--- config.mk ---
export PLATFORM = asap7
export DESIGN_NAME = seq_divider
export DESIGN_NICKNAME = d
export VERILOG_FILES = /design/src/rtl/div_pkg.sv /design/src/rtl/div_step.sv /design/src/rtl/seq_divider.sv
export SDC_FILE = /design/constraint.sdc
export NUM_CORES = 1
export LEC_CHECK = 0
export ABC_CLOCK_PERIOD_IN_PS = 370
export BUFFER_PORTS_ARGS = -buffer_cell BUFx2_ASAP7_75t_R
export CORE_MARGIN = 2.5
export CORE_UTILIZATION = 50
export CORNER = TC
export CTS_CLUSTER_SIZE = 16
export DETAILED_ROUTE_END_ITERATION = 16
export PLACE_DENSITY = 0.72
export SETUP_SLACK_MARGIN = 15.0
export SLEW_MARGIN = 20
export SYNTH_ARGS = -nofsm -noshare
export SYNTH_HDL_FRONTEND = slang
export SYNTH_SLANG_ARGS = --single-unit
export TNS_END_PERCENT = 20
--- constraint.sdc ---
# times in ps, capacitances in fF
create_clock -name clk -period 370 [get_ports clk]
set_input_delay 18.5 -clock clk [delete_from_list [all_inputs] [get_ports clk]]
set_output_delay 18.5 -clock clk [all_outputs]
set_load 2 [all_outputs]
--- src/rtl/div_pkg.sv ---
// Shared types and helpers for the sequential restoring divider.
package div_pkg;

    // Controller states of the divider.
    typedef enum logic [1:0] {
        IDLE = 2'd0,
        RUN  = 2'd1,
        DONE = 2'd2
    } div_state_e;

    localparam int DIV_DEFAULT_WIDTH = 4;

    // Ceiling log2. Returns the number of bits needed to encode value-1.
    function automatic int clog2(input int value);
        int result;
        result = 0;
        for (int i = 0; i < 31; i++) begin
            if ((1 << i) < value) begin
                result = i + 1;
            end
        end
        return result;
    endfunction

    // Width of the step counter, which must be able to hold the value WIDTH.
    function automatic int div_cnt_width(input int width);
        return (clog2(width + 1) < 1) ? 1 : clog2(width + 1);
    endfunction

endpackage

--- src/rtl/div_step.sv ---
// One restoring-division step: shift {A,Q} left, trial-subtract M,
// keep the difference when it is non-negative and record the quotient bit.
module div_step
    import div_pkg::*;
#(
    parameter int WIDTH = DIV_DEFAULT_WIDTH
) (
    input  logic [WIDTH-1:0] a_in,
    input  logic [WIDTH-1:0] q_in,
    input  logic [WIDTH-1:0] m_in,
    output logic [WIDTH-1:0] a_out,
    output logic [WIDTH-1:0] q_out
);

    logic [WIDTH:0]   a_shifted;
    logic [WIDTH+1:0] trial;
    logic             borrow;
    logic             unused_trial_bit;

    // The shifted remainder needs WIDTH+1 bits because it can reach 2*M-1.
    // A borrow out of the top bit means the trial subtraction went negative.
    // A restored or kept remainder is always below M, so WIDTH bits hold it.
    always_comb begin
        a_shifted        = {a_in, q_in[WIDTH-1]};
        trial            = {1'b0, a_shifted} - {2'b00, m_in};
        borrow           = trial[WIDTH+1];
        unused_trial_bit = trial[WIDTH];
        if (borrow) begin
            a_out = a_shifted[WIDTH-1:0];
            q_out = {q_in[WIDTH-2:0], 1'b0};
        end else begin
            a_out = trial[WIDTH-1:0];
            q_out = {q_in[WIDTH-2:0], 1'b1};
        end
    end

endmodule

--- src/rtl/seq_divider.sv ---
// Iterative restoring divider, one quotient bit per clock, with a
// start/busy/done handshake. Divide-by-zero finishes in a single cycle
// with quotient all ones and remainder equal to the dividend.
// Optional feature macro: DIV_SIGNED_EN (two's-complement operands,
// truncating division; magnitudes at load, sign fix-up on entry to DONE).
module seq_divider
    import div_pkg::*;
#(
    parameter int WIDTH = DIV_DEFAULT_WIDTH
) (
    input  logic             clk,
    input  logic             rst,
    input  logic             start,
    input  logic [WIDTH-1:0] dividend,
    input  logic [WIDTH-1:0] divisor,
    output logic             busy,
    output logic             done,
    output logic [WIDTH-1:0] quotient,
    output logic [WIDTH-1:0] remainder,
    output logic             div_by_zero
);

    localparam int CNT_W = div_cnt_width(WIDTH);

    div_state_e       state_q, state_d;
    logic [WIDTH-1:0] a_q, a_d;
    logic [WIDTH-1:0] q_q, q_d;
    logic [WIDTH-1:0] m_q, m_d;
    logic [CNT_W-1:0] cnt_q, cnt_d;
    logic [WIDTH-1:0] quotient_q, quotient_d;
    logic [WIDTH-1:0] remainder_q, remainder_d;
    logic             dbz_q, dbz_d;

    logic [WIDTH-1:0] step_a;
    logic [WIDTH-1:0] step_q;
    logic [WIDTH-1:0] dividend_mag;
    logic [WIDTH-1:0] divisor_mag;
    logic [WIDTH-1:0] final_q;
    logic [WIDTH-1:0] final_r;

`ifdef DIV_SIGNED_EN
    logic q_neg_q, q_neg_d;
    logic r_neg_q, r_neg_d;
`endif

    div_step #(
        .WIDTH(WIDTH)
    ) u_step (
        .a_in (a_q),
        .q_in (q_q),
        .m_in (m_q),
        .a_out(step_a),
        .q_out(step_q)
    );

    // Operand magnitudes fed to the unsigned core, and the sign-corrected
    // result presented on the final step. Most-negative / -1 wraps naturally.
    always_comb begin
`ifdef DIV_SIGNED_EN
        dividend_mag = dividend[WIDTH-1] ? -dividend : dividend;
        divisor_mag  = divisor[WIDTH-1]  ? -divisor  : divisor;
        final_q      = q_neg_q ? -step_q : step_q;
        final_r      = r_neg_q ? -step_a : step_a;
`else
        dividend_mag = dividend;
        divisor_mag  = divisor;
        final_q      = step_q;
        final_r      = step_a;
`endif
    end

    // Next-state and datapath control; results only change on entry to DONE.
    always_comb begin
        state_d     = state_q;
        a_d         = a_q;
        q_d         = q_q;
        m_d         = m_q;
        cnt_d       = cnt_q;
        quotient_d  = quotient_q;
        remainder_d = remainder_q;
        dbz_d       = dbz_q;
`ifdef DIV_SIGNED_EN
        q_neg_d     = q_neg_q;
        r_neg_d     = r_neg_q;
`endif
        case (state_q)
            IDLE: begin
                if (start) begin
                    if (divisor != '0) begin
                        a_d     = '0;
                        q_d     = dividend_mag;
                        m_d     = divisor_mag;
                        cnt_d   = CNT_W'(WIDTH);
                        state_d = RUN;
`ifdef DIV_SIGNED_EN
                        q_neg_d = dividend[WIDTH-1] ^ divisor[WIDTH-1];
                        r_neg_d = dividend[WIDTH-1];
`endif
                    end else begin
                        quotient_d  = '1;
                        remainder_d = dividend;
                        dbz_d       = 1'b1;
                        state_d     = DONE;
                    end
                end
            end
            RUN: begin
                a_d   = step_a;
                q_d   = step_q;
                cnt_d = cnt_q - CNT_W'(1);
                if (cnt_q == CNT_W'(1)) begin
                    quotient_d  = final_q;
                    remainder_d = final_r;
                    dbz_d       = 1'b0;
                    state_d     = DONE;
                end
            end
            DONE: begin
                state_d = IDLE;
            end
            default: begin
                state_d = IDLE;
            end
        endcase
    end

    // State and datapath registers; reset aborts any operation in flight.
    always_ff @(posedge clk or posedge rst) begin
        if (rst) begin
            state_q     <= IDLE;
            a_q         <= '0;
            q_q         <= '0;
            m_q         <= '0;
            cnt_q       <= '0;
            quotient_q  <= '0;
            remainder_q <= '0;
            dbz_q       <= 1'b0;
`ifdef DIV_SIGNED_EN
            q_neg_q     <= 1'b0;
            r_neg_q     <= 1'b0;
`endif
        end else begin
            state_q     <= state_d;
            a_q         <= a_d;
            q_q         <= q_d;
            m_q         <= m_d;
            cnt_q       <= cnt_d;
            quotient_q  <= quotient_d;
            remainder_q <= remainder_d;
            dbz_q       <= dbz_d;
`ifdef DIV_SIGNED_EN
            q_neg_q     <= q_neg_d;
            r_neg_q     <= r_neg_d;
`endif
        end
    end

    assign busy        = (state_q != IDLE);
    assign done        = (state_q == DONE);
    assign quotient    = quotient_q;
    assign remainder   = remainder_q;
    assign div_by_zero = dbz_q;

endmodule

; Word level (Yosys, flattened, before mapping)
; Cells that the tools add are included.
[word_totals]
reg_bits = 26
latchBits = 0
ram_bits = 0
mem_bits_ro = 0
input_bits = 11
out_inout_bits = 11
memories = 0
[classes]
add_sub_neg = 2
n_mul = 0
div = 0
order_cmp = 0
eq_ne = 7
shift = 0
n_mux = 27
bitwise_logic = 0
reduce_logical = 8
[op_table]
columns = op, n
row1 = 2-to-1 mux 4 bit, 11
row2 = one-hot mux 4 bit (2 select lines), 4
row3 = != test 2 bit (second input constant), 4
row4 = 2-to-1 mux 2 bit, 3
row5 = 2-to-1 mux 3 bit, 2
row6 = one-hot mux 3 bit (2 select lines), 1
row7 = AND reduction 3 bit, 2
row8 = subtractor 5 x 4 -> 6 bit, 1
row9 = 2-to-1 mux 1 bit, 4
row10 = one-hot mux 2 bit (2 select lines), 1
row11 = AND reduction 4 bit, 1
row12 = nonzero test 2 bit, 2
row13 = nonzero test 4 bit, 1
row14 = == test 3 x 1 -> 1 bit (second input constant), 1
row15 = subtractor 3 x 1 -> 3 bit (second input constant), 1
row16 = == test 2 x 1 -> 1 bit (second input constant), 1
row17 = == test 2 bit (second input constant), 1
row18 = zero test 2 bit, 1
row19 = one-hot mux 1 bit (2 select lines), 1
row20 = AND reduction 2 bit, 1

; Logic depth before layout (Yosys ltp)
; Gate-level depths: netlist of run 1.
[depth]
ltp_word = 4
depth_mapped = 8
ltp_nobuf = 8

; Cells and area by module
; From an unflattened synthesis of run 1, not the netlist that was laid out.
[hier_totals]
cells_unflattened = 164
area_unflattened_um2 = 22.147
[modules_own_cells]
columns = module, n_inst, cells_per_inst, area_per_inst_um2
row1 = seq_divider, 1, 136, 19.231
row2 = div_step, 1, 28, 2.916

; Worst setup path after synthesis of run 1
; No wires, ideal clock.
[synth_path]
kind = register -> register
from = register m_q[0]
to = register remainder_q[2], in the netlist remainder[2]
setup_ps = 28.5
arrival_time_ps = 241.0
t_required_ps = 341.5
path_slack_ps = 100.5
stages_incl_launch_ff = 9
cell_sequence = DFFASRHQNx1 > INVx2 > NAND2x1 > FAx1 > XNOR2x2 > XNOR2x2 > AND2x2 > AOI21x1 > AOI22x1
[synth_via]
elab_chain_len = 4
[synth_rtl]
columns = item, line
row1 = from (decl), seq_divider.sv:28  ; logic [WIDTH-1:0] m_q, m_d;
row2 = from (signal assigned), seq_divider.sv:146  ; m_q <= m_d;
row3 = subtractor 5 x 4 -> 6 bit, div_step.sv:25  ; trial = {1'b0, a_shifted} - {2'b00, m_in};
row4 = 2-to-1 mux 4 bit, div_step.sv:28  ; if (borrow) begin
row5 = 2-to-1 mux 4 bit, seq_divider.sv:111  ; if (cnt_q == CNT_W'(1)) begin
row6 = one-hot mux 4 bit (2 select lines), seq_divider.sv:86  ; case (state_q)
row7 = to (signal assigned), seq_divider.sv:149  ; remainder_q <= remainder_d;
row8 = to (decl), seq_divider.sv:31  ; logic [WIDTH-1:0] remainder_q, remainder_d;
; No other way between the ends. The select of a mux whose other input is x is not followed.
; A chain may end at the register's enable or synchronous reset.

; Worst setup path after layout of run 1
[layout_path]
from = register state_q[0]
to = register remainder_q[3], in the netlist remainder[3]
[layout_via]
elab_chain_len = 3
elab_cells_between_ends = 8
[layout_rtl]
columns = item, line
row1 = from (decl), seq_divider.sv:25  ; div_state_e state_q, state_d;
row2 = from (signal assigned), seq_divider.sv:143  ; state_q <= state_d;
row3 = == test 2 x 1 -> 1 bit or zero test 2 bit (tied branches), seq_divider.sv:86
row4 = != test 2 bit (no source line) or nonzero test 2 bit (tied branches), n/a
row5 = AND reduction 4 bit (no source line), n/a
; Several ways; a longest one is shown, not always the timed one.

==> results.yml, run 1 <==
die:
  die_h_um: 11.7
  core-area_um2: 43.0
  die_area_um2: 137
  dieWidth_um: 11.7
  initial_core_util: 0.523
  rows: 24
  num_io_pins: 22
synth:
  yosys_warnings: 1
  synth_cell_types: 34
  synth.top_cell.area_share: 0.438
  synth.top_cells.by_area: "DFFASRHQNx1 (44%), AOI21x1 (6.2%), AOI22x1 (5.2%), NAND2x1 (5.1%), OA21x2 (5.0%)"
  yosys_register_bits: 26
  postSynthAreaPerCell_um2: 0.146
  synth_top_area_cell: "DFFASRHQNx1"
  ys_seq_area_frac: 0.438
  synthCells: 154
  syn_area_um2: 22.5
cts:
  worstSkewPairLatency_ps: 50
  hold_buffers: 8
  cts_buffers: 3
  ctsResizeCount: 0
  path_clk_slew_ps: 42
  cts_setup_buffers: 0
  clock_path_buffers: 2
  cts_htree_levels: 1
  cts_tree: "done"
  root_buffer: "BUFx2"
  clock_sinks: 26
placed_design:
  gp_congestion: 0.518
  hpwl_um: 338
  portBuffers: 21
route:
  dr.first_iter.drc_count: 72
  vias: 1561
  firstDrtPassIters: 3
  wl_per_cell_um: 1.61
  m4WireLength_um: 47
  wl_m3_um: 192
  wl_m2_um: 162
  viasPerCell: 6.07
  ant_nets: 0
  routed_wl_um: 413
  drc_errors: 0
global_route:
  grt_max_degree: 27
  grt_pass1_wl_um: 689
  gr-total-overflow: 0
  grt_use_total: 0.0381
  grt_pass1_vias: 1432
sta:
  fmax_mhz: 3350
  finalSetupViolations: 0
  hold_slack_ps: 1.02
  worstMarginPinSlew_ps: 207
  rsz0062_at_grt: "false"
  fin_skew_ps: 5.05
  fin_setup_tns_ps: 0
  period_minus_slack_ps: 299
  slew_headroom: 0.352
  hold_viol_final: 0
  slew_viol_final: 0
  period_share: 0.807
worst_setup_path:
  worst-setup-path-type: "flop to flop"
  critical_path_required_ps: 401
  startpoint_type: "flop"
  cp_slowest_cell: "DFFASRHQNx1"
  reg2reg_slack_ps: 71
  critPathArrivalTime_ps: 330
  cp_slowest_stage_delay_ps: 76
  end_kind: "flop"
  path_cells: "INVx2 > AND2x4 > OA21x2 > OR3x1 > BUFx3 > AOI22x1"
  crit_fanout: 10
worst_hold_path:
  hold_path_class: "primary input to flop"
power_and_ir_drop:
  powerDensity_nw_per_um2: 21800
  leakagePower_nw: 16.5
  vdd_drop_max_mv: 4.22
cells_and_area:
  syn2layout_area_growth_pct: 20.1
  drive_gt1_frac: 0.344
  diodes: 0
  nNetsFinal: 222
job:
  cap_viol_max_count: 0
run_status:
  status: "completed"
## critical path, delay by kind of cell, from the launching register on
| kind | cells | cell delay (ps) |
|---|---|---|
| AND/OR/NAND/NOR | 2 | 97 |
| flip-flops | 1 | 76 |
| buffers and inverters | 2 | 65 |
| AO/OA/AOI/OAI | 2 | 39 |
## cells in the final DEF (no fill, tap or decap), drive strengths merged
master / n
BUF: 37
DFFASRHQN: 26
TIEHI: 26
INV: 23
NAND2: 13
AO21: 13
AOI21: 12
OA21: 11
AOI22: 8
AND3: 6
NOR2: 5
OAI21: 4
OA211: 4
OR3: 3
AND2: 3
OR4: 2
AND4: 2
XNOR2: 2
AO22: 1
AO221: 1
OR2: 1
AOI211: 1
AO211: 1
NAND3: 1
AND5: 1
XOR2: 1
FA: 1
## worst paths after layout
path / start / end / cells past startpoint
setup / recovery: state_q[0] / remainder[3] / 6
hold / removal: divisor[0] / m_q[0] / 3
setup reg to reg: state_q[0] / remainder[3] / 6
hold reg to reg: quotient[1] / quotient[1] / 1
max in group asynchronous: rst / a_q[0] / 2
min in group asynchronous: rst / q_q[2] / 2
## synth_stat cells, drive strengths merged
cell type  instances
DFFASRHQN         26
INV               23
AO21              13
NAND2             13
AOI21             12
OA21              11
AOI22              8
BUF                7
AND3               6
NOR2               5
OA211              4
OAI21              4
AND2               3
OR3                3
AND4               2
OR4                2
XNOR2              2
AND5               1
AO211              1
AO221              1
AO22               1
AOI211             1
FA                 1
NAND3              1
OR2                1
TIEHI              1
XOR2               1
## area by class of cell
| type | count | area [µm²] |
|---|---|---|
| sequential | 26 | 9.86 |
| multi-input combinational | 97 | 10.7 |
| clock buffer | 4 | 0.394 |
| timing repair buffer | 33 | 2.45 |
| inverter | 23 | 1.11 |
| tie | 26 | 1.14 |
| fill | 222 | 16.0 |
| tap | 48 | 1.40 |
## layer usage
layer,vias up,track usage,share of wire
M2,872,0.0892,0.39
M6,0,0,0
M1,606,-,-
M3,75,0.0688,0.46
M5,0,0.0102,0.024
M4,8,0.0178,0.11
M7,-,0,0
## cells by family (layout without fill, tap and decap cells)
family / after synthesis / in the layout / share of synthesized area
other cells: 1 / 26 / 0.00194
flops: 26 / 26 / 0.438
simple gates: 37 / 37 / 0.156
compound gates: 56 / 56 / 0.288
buf+inv: 30 / 60 / 0.0855
fa+ha+maj: 1 / 1 / 0.00907
xor+xnor: 3 / 3 / 0.0214
## per-stage QoR
| step | setup slack (ps) | power [mW] | utilization | std cells | cell area (µm²) |
|---|---|---|---|---|---|
| finish | 71.5 | 0.588 | 0.628 | 257 | 27.0 |
| global route | 62.9 | 0.616 | 0.628 | 257 | 27.0 |
| CTS | 73.2 | 0.591 | 0.626 | 256 | 27.0 |
| detailed placement | 72.4 | 0.550 | 0.604 | 244 | 26.0 |
| global placement | 78.4 | 0.545 | 0.604 | 244 | 26.0 |
| floorplan | 100 | 0.512 | - | 179 | 23.6 |
## state kept, by name, indices dropped and copies added, names as in the netlist
signal and flops:
a_q 4, remainder 4, state_q 2, cnt_q 3
q_q 4, quotient 4, div_by_zero 1, m_q 4
## report_power, final
group          switching, mW  internal, mW  total (mW)  leakage [nW]
clock                 0.0241        0.0175      0.0415         0.443
combinational          0.187         0.166       0.353          11.3
sequential            0.0469         0.147       0.194          4.72
total                  0.258         0.331       0.588          16.5
No activity file was read; power rests on OpenSTA's default activity.
==> run 2, diff against run 1 <==
- ABC_CLOCK_PERIOD_IN_PS: 370 -> 260
- PLACE_DENSITY: 0.72 -> 0.75
- clock period: 370 -> 260 ps (I/O delays scaled with it)
==> run 2 against run 1 <==
Against the previous run:
- the flow now finishes with violations (negative setup slack)
- utilization rose by 6.8 points
- hold slack improved by 9.8 ps
- final cell count rose by 12%
- global-route usage rose by 0.36 points
- setup slack got worse by 80 ps
- fmax rose by 11%
- wire length rose by 11%
- count of clock-buffer cells in the layout fell by 1
==> results.yml, run 2 (synthesized netlist as in run 1, its figures left out) <==
run_status:
  violations: "negative setup slack"
  status: "finished, violations left"
placed_design:
  portBuffers: 21
  place_area_um2: 27.9
  gp_congestion: 0.503
  hpwl_um: 361
cells_and_area:
  nNetsFinal: 254
  syn2layout_area_growth_pct: 33.0
  drive_gt1_frac: 0.444
  final_common_cell: "BUFx2"
  fin_area_um2: 29.9
  diodes: 0
  n_fill_cell: 245
  layout_common_cells: "BUFx2 (43), DFFASRHQNx1 (26), TIEHIx1 (26)"
  finish.utilization: 0.696
worst_setup_path:
  crit_fanout: 4
  critPathArrivalTime_ps: 305
  worst-setup-path-type: "flop to flop"
  critical_path_required_ps: 296
  end_kind: "flop"
  startpoint_type: "flop"
sta:
  rsz0062_at_grt: "true"
  fin_skew_ps: 6.53
  period_share: 1.03
  worst_slack_ps: -8.43
  fmax_mhz: 3730
  period_minus_slack_ps: 268
  slew_headroom: 0.630
  hold_viol_final: 0
  slew_viol_final: 0
  finalSetupViolations: 4
  worstMarginPinSlew_ps: 118
job:
  cap_viol_max_count: 0
cts:
  cts_htree_levels: 1
  path_clk_slew_ps: 44
  clock_sinks: 26
  clock_path_buffers: 2
  worstSkewPairLatency_ps: 53
  root_buffer: "BUFx2"
  cts_buffers: 3
  cts_tree: "done"
power_and_ir_drop:
  leakagePower_nw: 20.2
  vdd_drop_max_mv: 5.45
  powerDensity_nw_per_um2: 30800
die:
  die_h_um: 11.7
  rows: 24
  num_io_pins: 22
  initial_core_util: 0.523
  dieWidth_um: 11.7
  core-area_um2: 43.0
  die_area_um2: 137
global_route:
  gr-total-overflow: 0
  grt_pass1_wl_um: 758
  grt_pass1_vias: 1616
  grt_max_degree: 16
  grt_use_total: 0.0417
route:
  vias: 1699
  viasPerCell: 5.88
  routed_wl_um: 460
  ant_nets: 0
  wl_per_cell_um: 1.59
  drc_errors: 0
  dr.first_iter.drc_count: 29
  firstDrtPassIters: 2
worst_hold_path:
  hold_path_class: "primary input to flop"
[run 2: timing repair]
| action | in CTS | in global routing |
|---|---|---|
| hold buffers | 19 | 0 |
| pin swaps | 5 | 3 |
| setup buffers | 1 | 2 |
| setup endpoints to repair | 13 | 15 |
| endpoints found under the hold margin | 27 | 0 |
| resized for setup | 2 | 1 |
[run 2: through the flow]
step | TNS [ps] | setup WS, ps | total power [mW] | instances | hold slack [ps]
floorplan | -16.9 | -7.88 | 0.731 | 179 | 20.9
global placement | -6.04 | -5.71 | 0.844 | 263 | 41.3
detailed placement | -14.6 | -9.63 | 0.856 | 263 | 41.6
CTS | -15.5 | -8.95 | 0.915 | 287 | 9.65
global route | -52.9 | -16.3 | 0.962 | 289 | 8.77
finish | -13.3 | -8.43 | 0.922 | 289 | 10.8
[run 2: cell type report]
| cell class | instances | area [µm²] | area share |
|---|---|---|---|
| Multi-Input combinational cell | 97 | 10.8 | 0.361 |
| Sequential cell | 26 | 9.86 | 0.329 |
| Tie cell | 26 | 1.14 | 0.0380 |
| Timing Repair Buffer | 65 | 5.34 | 0.178 |
| Inverter | 23 | 1.11 | 0.0370 |
| Tap cell | 48 | 1.40 | 0.0467 |
| Clock buffer | 3 | 0.219 | 0.00730 |
| Clock inverter | 1 | 0.0729 | 0.00243 |
[run 2: worst paths after layout]
path,startpoint,to,slack (ps),cells after the start
max,m_q[0],remainder[2],-8,8
min,divisor[3],m_q[3],11,4
max reg2reg,m_q[0],remainder[2],-8,8
min reg2reg,quotient[1],quotient[1],56,1
max in group asynchronous,rst,a_q[1],164,5
min in group asynchronous,rst,q_q[0],11,4
[run 2: routing by layer]
metal	wire (µm)	part of all wire	global-route usage
M7	0	0	0
M2	177	0.38	0.0877
M4	37	0.080	0.0167
M5	11	0.024	0.0122
M6	0	0	0
M3	233	0.51	0.0852
[run 2: power breakdown]
part	leakage, nW	switching (mW)	internal [mW]
registers	4.72	0.0570	0.209
logic	15.2	0.299	0.306
clock network	0.281	0.0373	0.0137
total	20.2	0.393	0.529
[run 2: worst max-delay path, stage by stage, from the launching register on]
cell and delay (ps):
DFFASRHQNx1 73, INVx2 21, NAND2x2 14, FAx1 26, XNOR2x2 41, XNOR2x2 28
AND2x2 20, AOI21x1 14, AOI22x1 18
==> run 3, diff against run 2 <==
- ABC_CLOCK_PERIOD_IN_PS: 260 -> 290
- BUFFER_PORTS_ARGS: -buffer_cell BUFx2_ASAP7_75t_R -> not set
- DONT_BUFFER_PORTS: not set -> 1
- PLACE_DENSITY: 0.75 -> 0.68
- clock period: 260 -> 290 ps (I/O delays scaled with it)
==> run 3 against run 2 <==
Against the previous run:
- largest cell class unchanged
- die area stayed put
- via count is 3.6% lower
- critical path depth is 3 lower
- total power is 16% lower
- the flow now finishes without violations
- utilization is 5.3 points lower
- combinational power is 20% lower
- sequential share of layout area is 2.7 points higher
- largest power group unchanged
==> results.yml, run 3 (synthesized netlist as in run 1, its figures left out) <==
sta:
  fin_skew_ps: 5.54
  fin_setup_tns_ps: 0
  worstMarginPinSlew_ps: 218
  period_minus_slack_ps: 272
  fmax_mhz: 3680
  slew_headroom: 0.319
  period_share: 0.937
  rsz0062_at_grt: "true"
  finalSetupViolations: 0
  slew_viol_final: 0
  hold_viol_final: 0
cells_and_area:
  finish.utilization: 0.643
  nNetsFinal: 228
  fin_area_um2: 27.7
  syn2layout_area_growth_pct: 22.9
  multi_input_area_um2: 10.8
  n_fill_cell: 232
  final_common_cell: "BUFx2"
  seq_area_um2: 9.86
  diodes: 0
  layout_common_cells: "BUFx2 (30), DFFASRHQNx1 (26), TIEHIx1 (26)"
  drive_gt1_frac: 0.367
worst_hold_path:
  hold_path_class: "primary input to async pin"
die:
  num_io_pins: 22
  dieWidth_um: 11.7
  initial_core_util: 0.523
  die_area_um2: 137
  core-area_um2: 43.0
  rows: 24
  die_h_um: 11.7
worst_setup_path:
  path_cells: "AND3x2 > AO221x2 > OA211x2 > AO21x2 > AOI22x1"
  startpoint_type: "flop"
  reg2reg_slack_ps: 18
  cp_slowest_cell: "DFFASRHQNx1"
  cp_slowest_stage_delay_ps: 85
  r2r_cells: 5
  worst-setup-path-type: "flop to flop"
  cp-startpoint: "q_q[3]"
  critical_path_required_ps: 322
  rr_startpoint: "q_q[3]"
  critPathArrivalTime_ps: 304
  crit_fanout: 5
  end_kind: "flop"
route:
  dr.first_iter.drc_count: 37
  firstDrtPassIters: 2
  drc_errors: 0
  routed_wl_um: 439
  ant_nets: 0
  vias: 1637
  wl_per_cell_um: 1.67
  viasPerCell: 6.22
global_route:
  gr-total-overflow: 0
  grt_pass1_wl_um: 721
  grt_max_degree: 27
  grt_pass1_vias: 1483
  grt_use_total: 0.0397
run_status:
  status: "completed"
power_and_ir_drop:
  leakagePower_nw: 17.4
  powerDensity_nw_per_um2: 27900
  vdd_drop_max_mv: 5.14
placed_design:
  place_area_um2: 25.0
  hpwl_um: 328
  gp_congestion: 0.507
  portBuffers: 0
cts:
  clock_path_buffers: 2
  cts_buffers: 3
  worstSkewPairLatency_ps: 52
  path_clk_slew_ps: 48
  cts_tree: "done"
  root_buffer: "BUFx2"
  clock_sinks: 26
  cts_htree_levels: 1
job:
  cap_viol_max_count: 0
## run 3: changes by cell type in the layout (fill, tap and decap cells not counted)
cell / change
BUFx2: -13
BUFx3: -10
BUFx6f: -3
AND2x2: -1
AND2x4: +1
AO21x1: +1
AO21x2: -1
NOR2x1: +1
NOR2x2: -1
## run 3: worst max-delay path, delay by kind of cell (launching register included)
| kind | cells | cell delay [ps] |
|---|---|---|
| AOI/OAI and AO/OA | 4 | 128 |
| DFF | 1 | 85 |
| and+or+nand+nor | 1 | 37 |
## run 3: power breakdown
| part | switching (mW) | leakage (nW) | internal [mW] | total, mW |
|---|---|---|---|---|
| Clock | 0.0333 | 0.281 | 0.0123 | 0.0456 |
| Sequential | 0.0536 | 4.72 | 0.187 | 0.241 |
| Combinational | 0.253 | 12.4 | 0.233 | 0.486 |
| Total | 0.340 | 17.4 | 0.433 | 0.773 |
## run 3: layer usage
| layer | track usage | wire length (µm) | vias to the layer above |
|---|---|---|---|
| M1 | - | - | 618 |
| M2 | 0.0862 | 166 | 937 |
| M3 | 0.0766 | 216 | 74 |
| M4 | 0.0190 | 47 | 8 |
| M5 | 0.0111 | 8 | 0 |
| M6 | 0 | 0 | 0 |
| M7 | 0 | 0 | - |
## run 3: path summary, 6_finish.rpt
| path | end |
|---|---|
| setup / recovery | remainder[1] |
| min in group clk | q_q[0] |
| hold reg to reg | remainder[3] |
| hold / removal | cnt_q[1] |
| max in group asynchronous | a_q[2] |
| setup reg to reg | remainder[1] |
## run 3: layout make-up
type,instances,area share
timing repair buffer,39,0.111
tie,26,0.0411
sequential,26,0.356
clock buffer,3,0.00790
multi-input combinational,97,0.390
tap,48,0.0506
inverter,23,0.0400
clock inverter,1,0.00263
## run 3: metrics by stage
step / hold WS (ps) / worst slack (ps) / power [mW] / cells
4_1_cts: 9.55 / 17.6 / 0.762 / 261
5_1_grt: 9.71 / 11.6 / 0.806 / 263
2_1_floorplan: 22.4 / 20.5 / 0.653 / 179
6_report: 9.19 / 18.2 / 0.773 / 263
3_3_place_gp: 24.2 / 17.8 / 0.692 / 229
3_5_place_dp: 25.0 / 14.6 / 0.697 / 229
## run 3: timing repair
action,CTS,global route
hold buffers,27,0
gates resized for setup,0,2
setup buffers,1,2
endpoints found under the hold margin,41,0
pin swaps,0,5
setup endpoints to repair,1,1
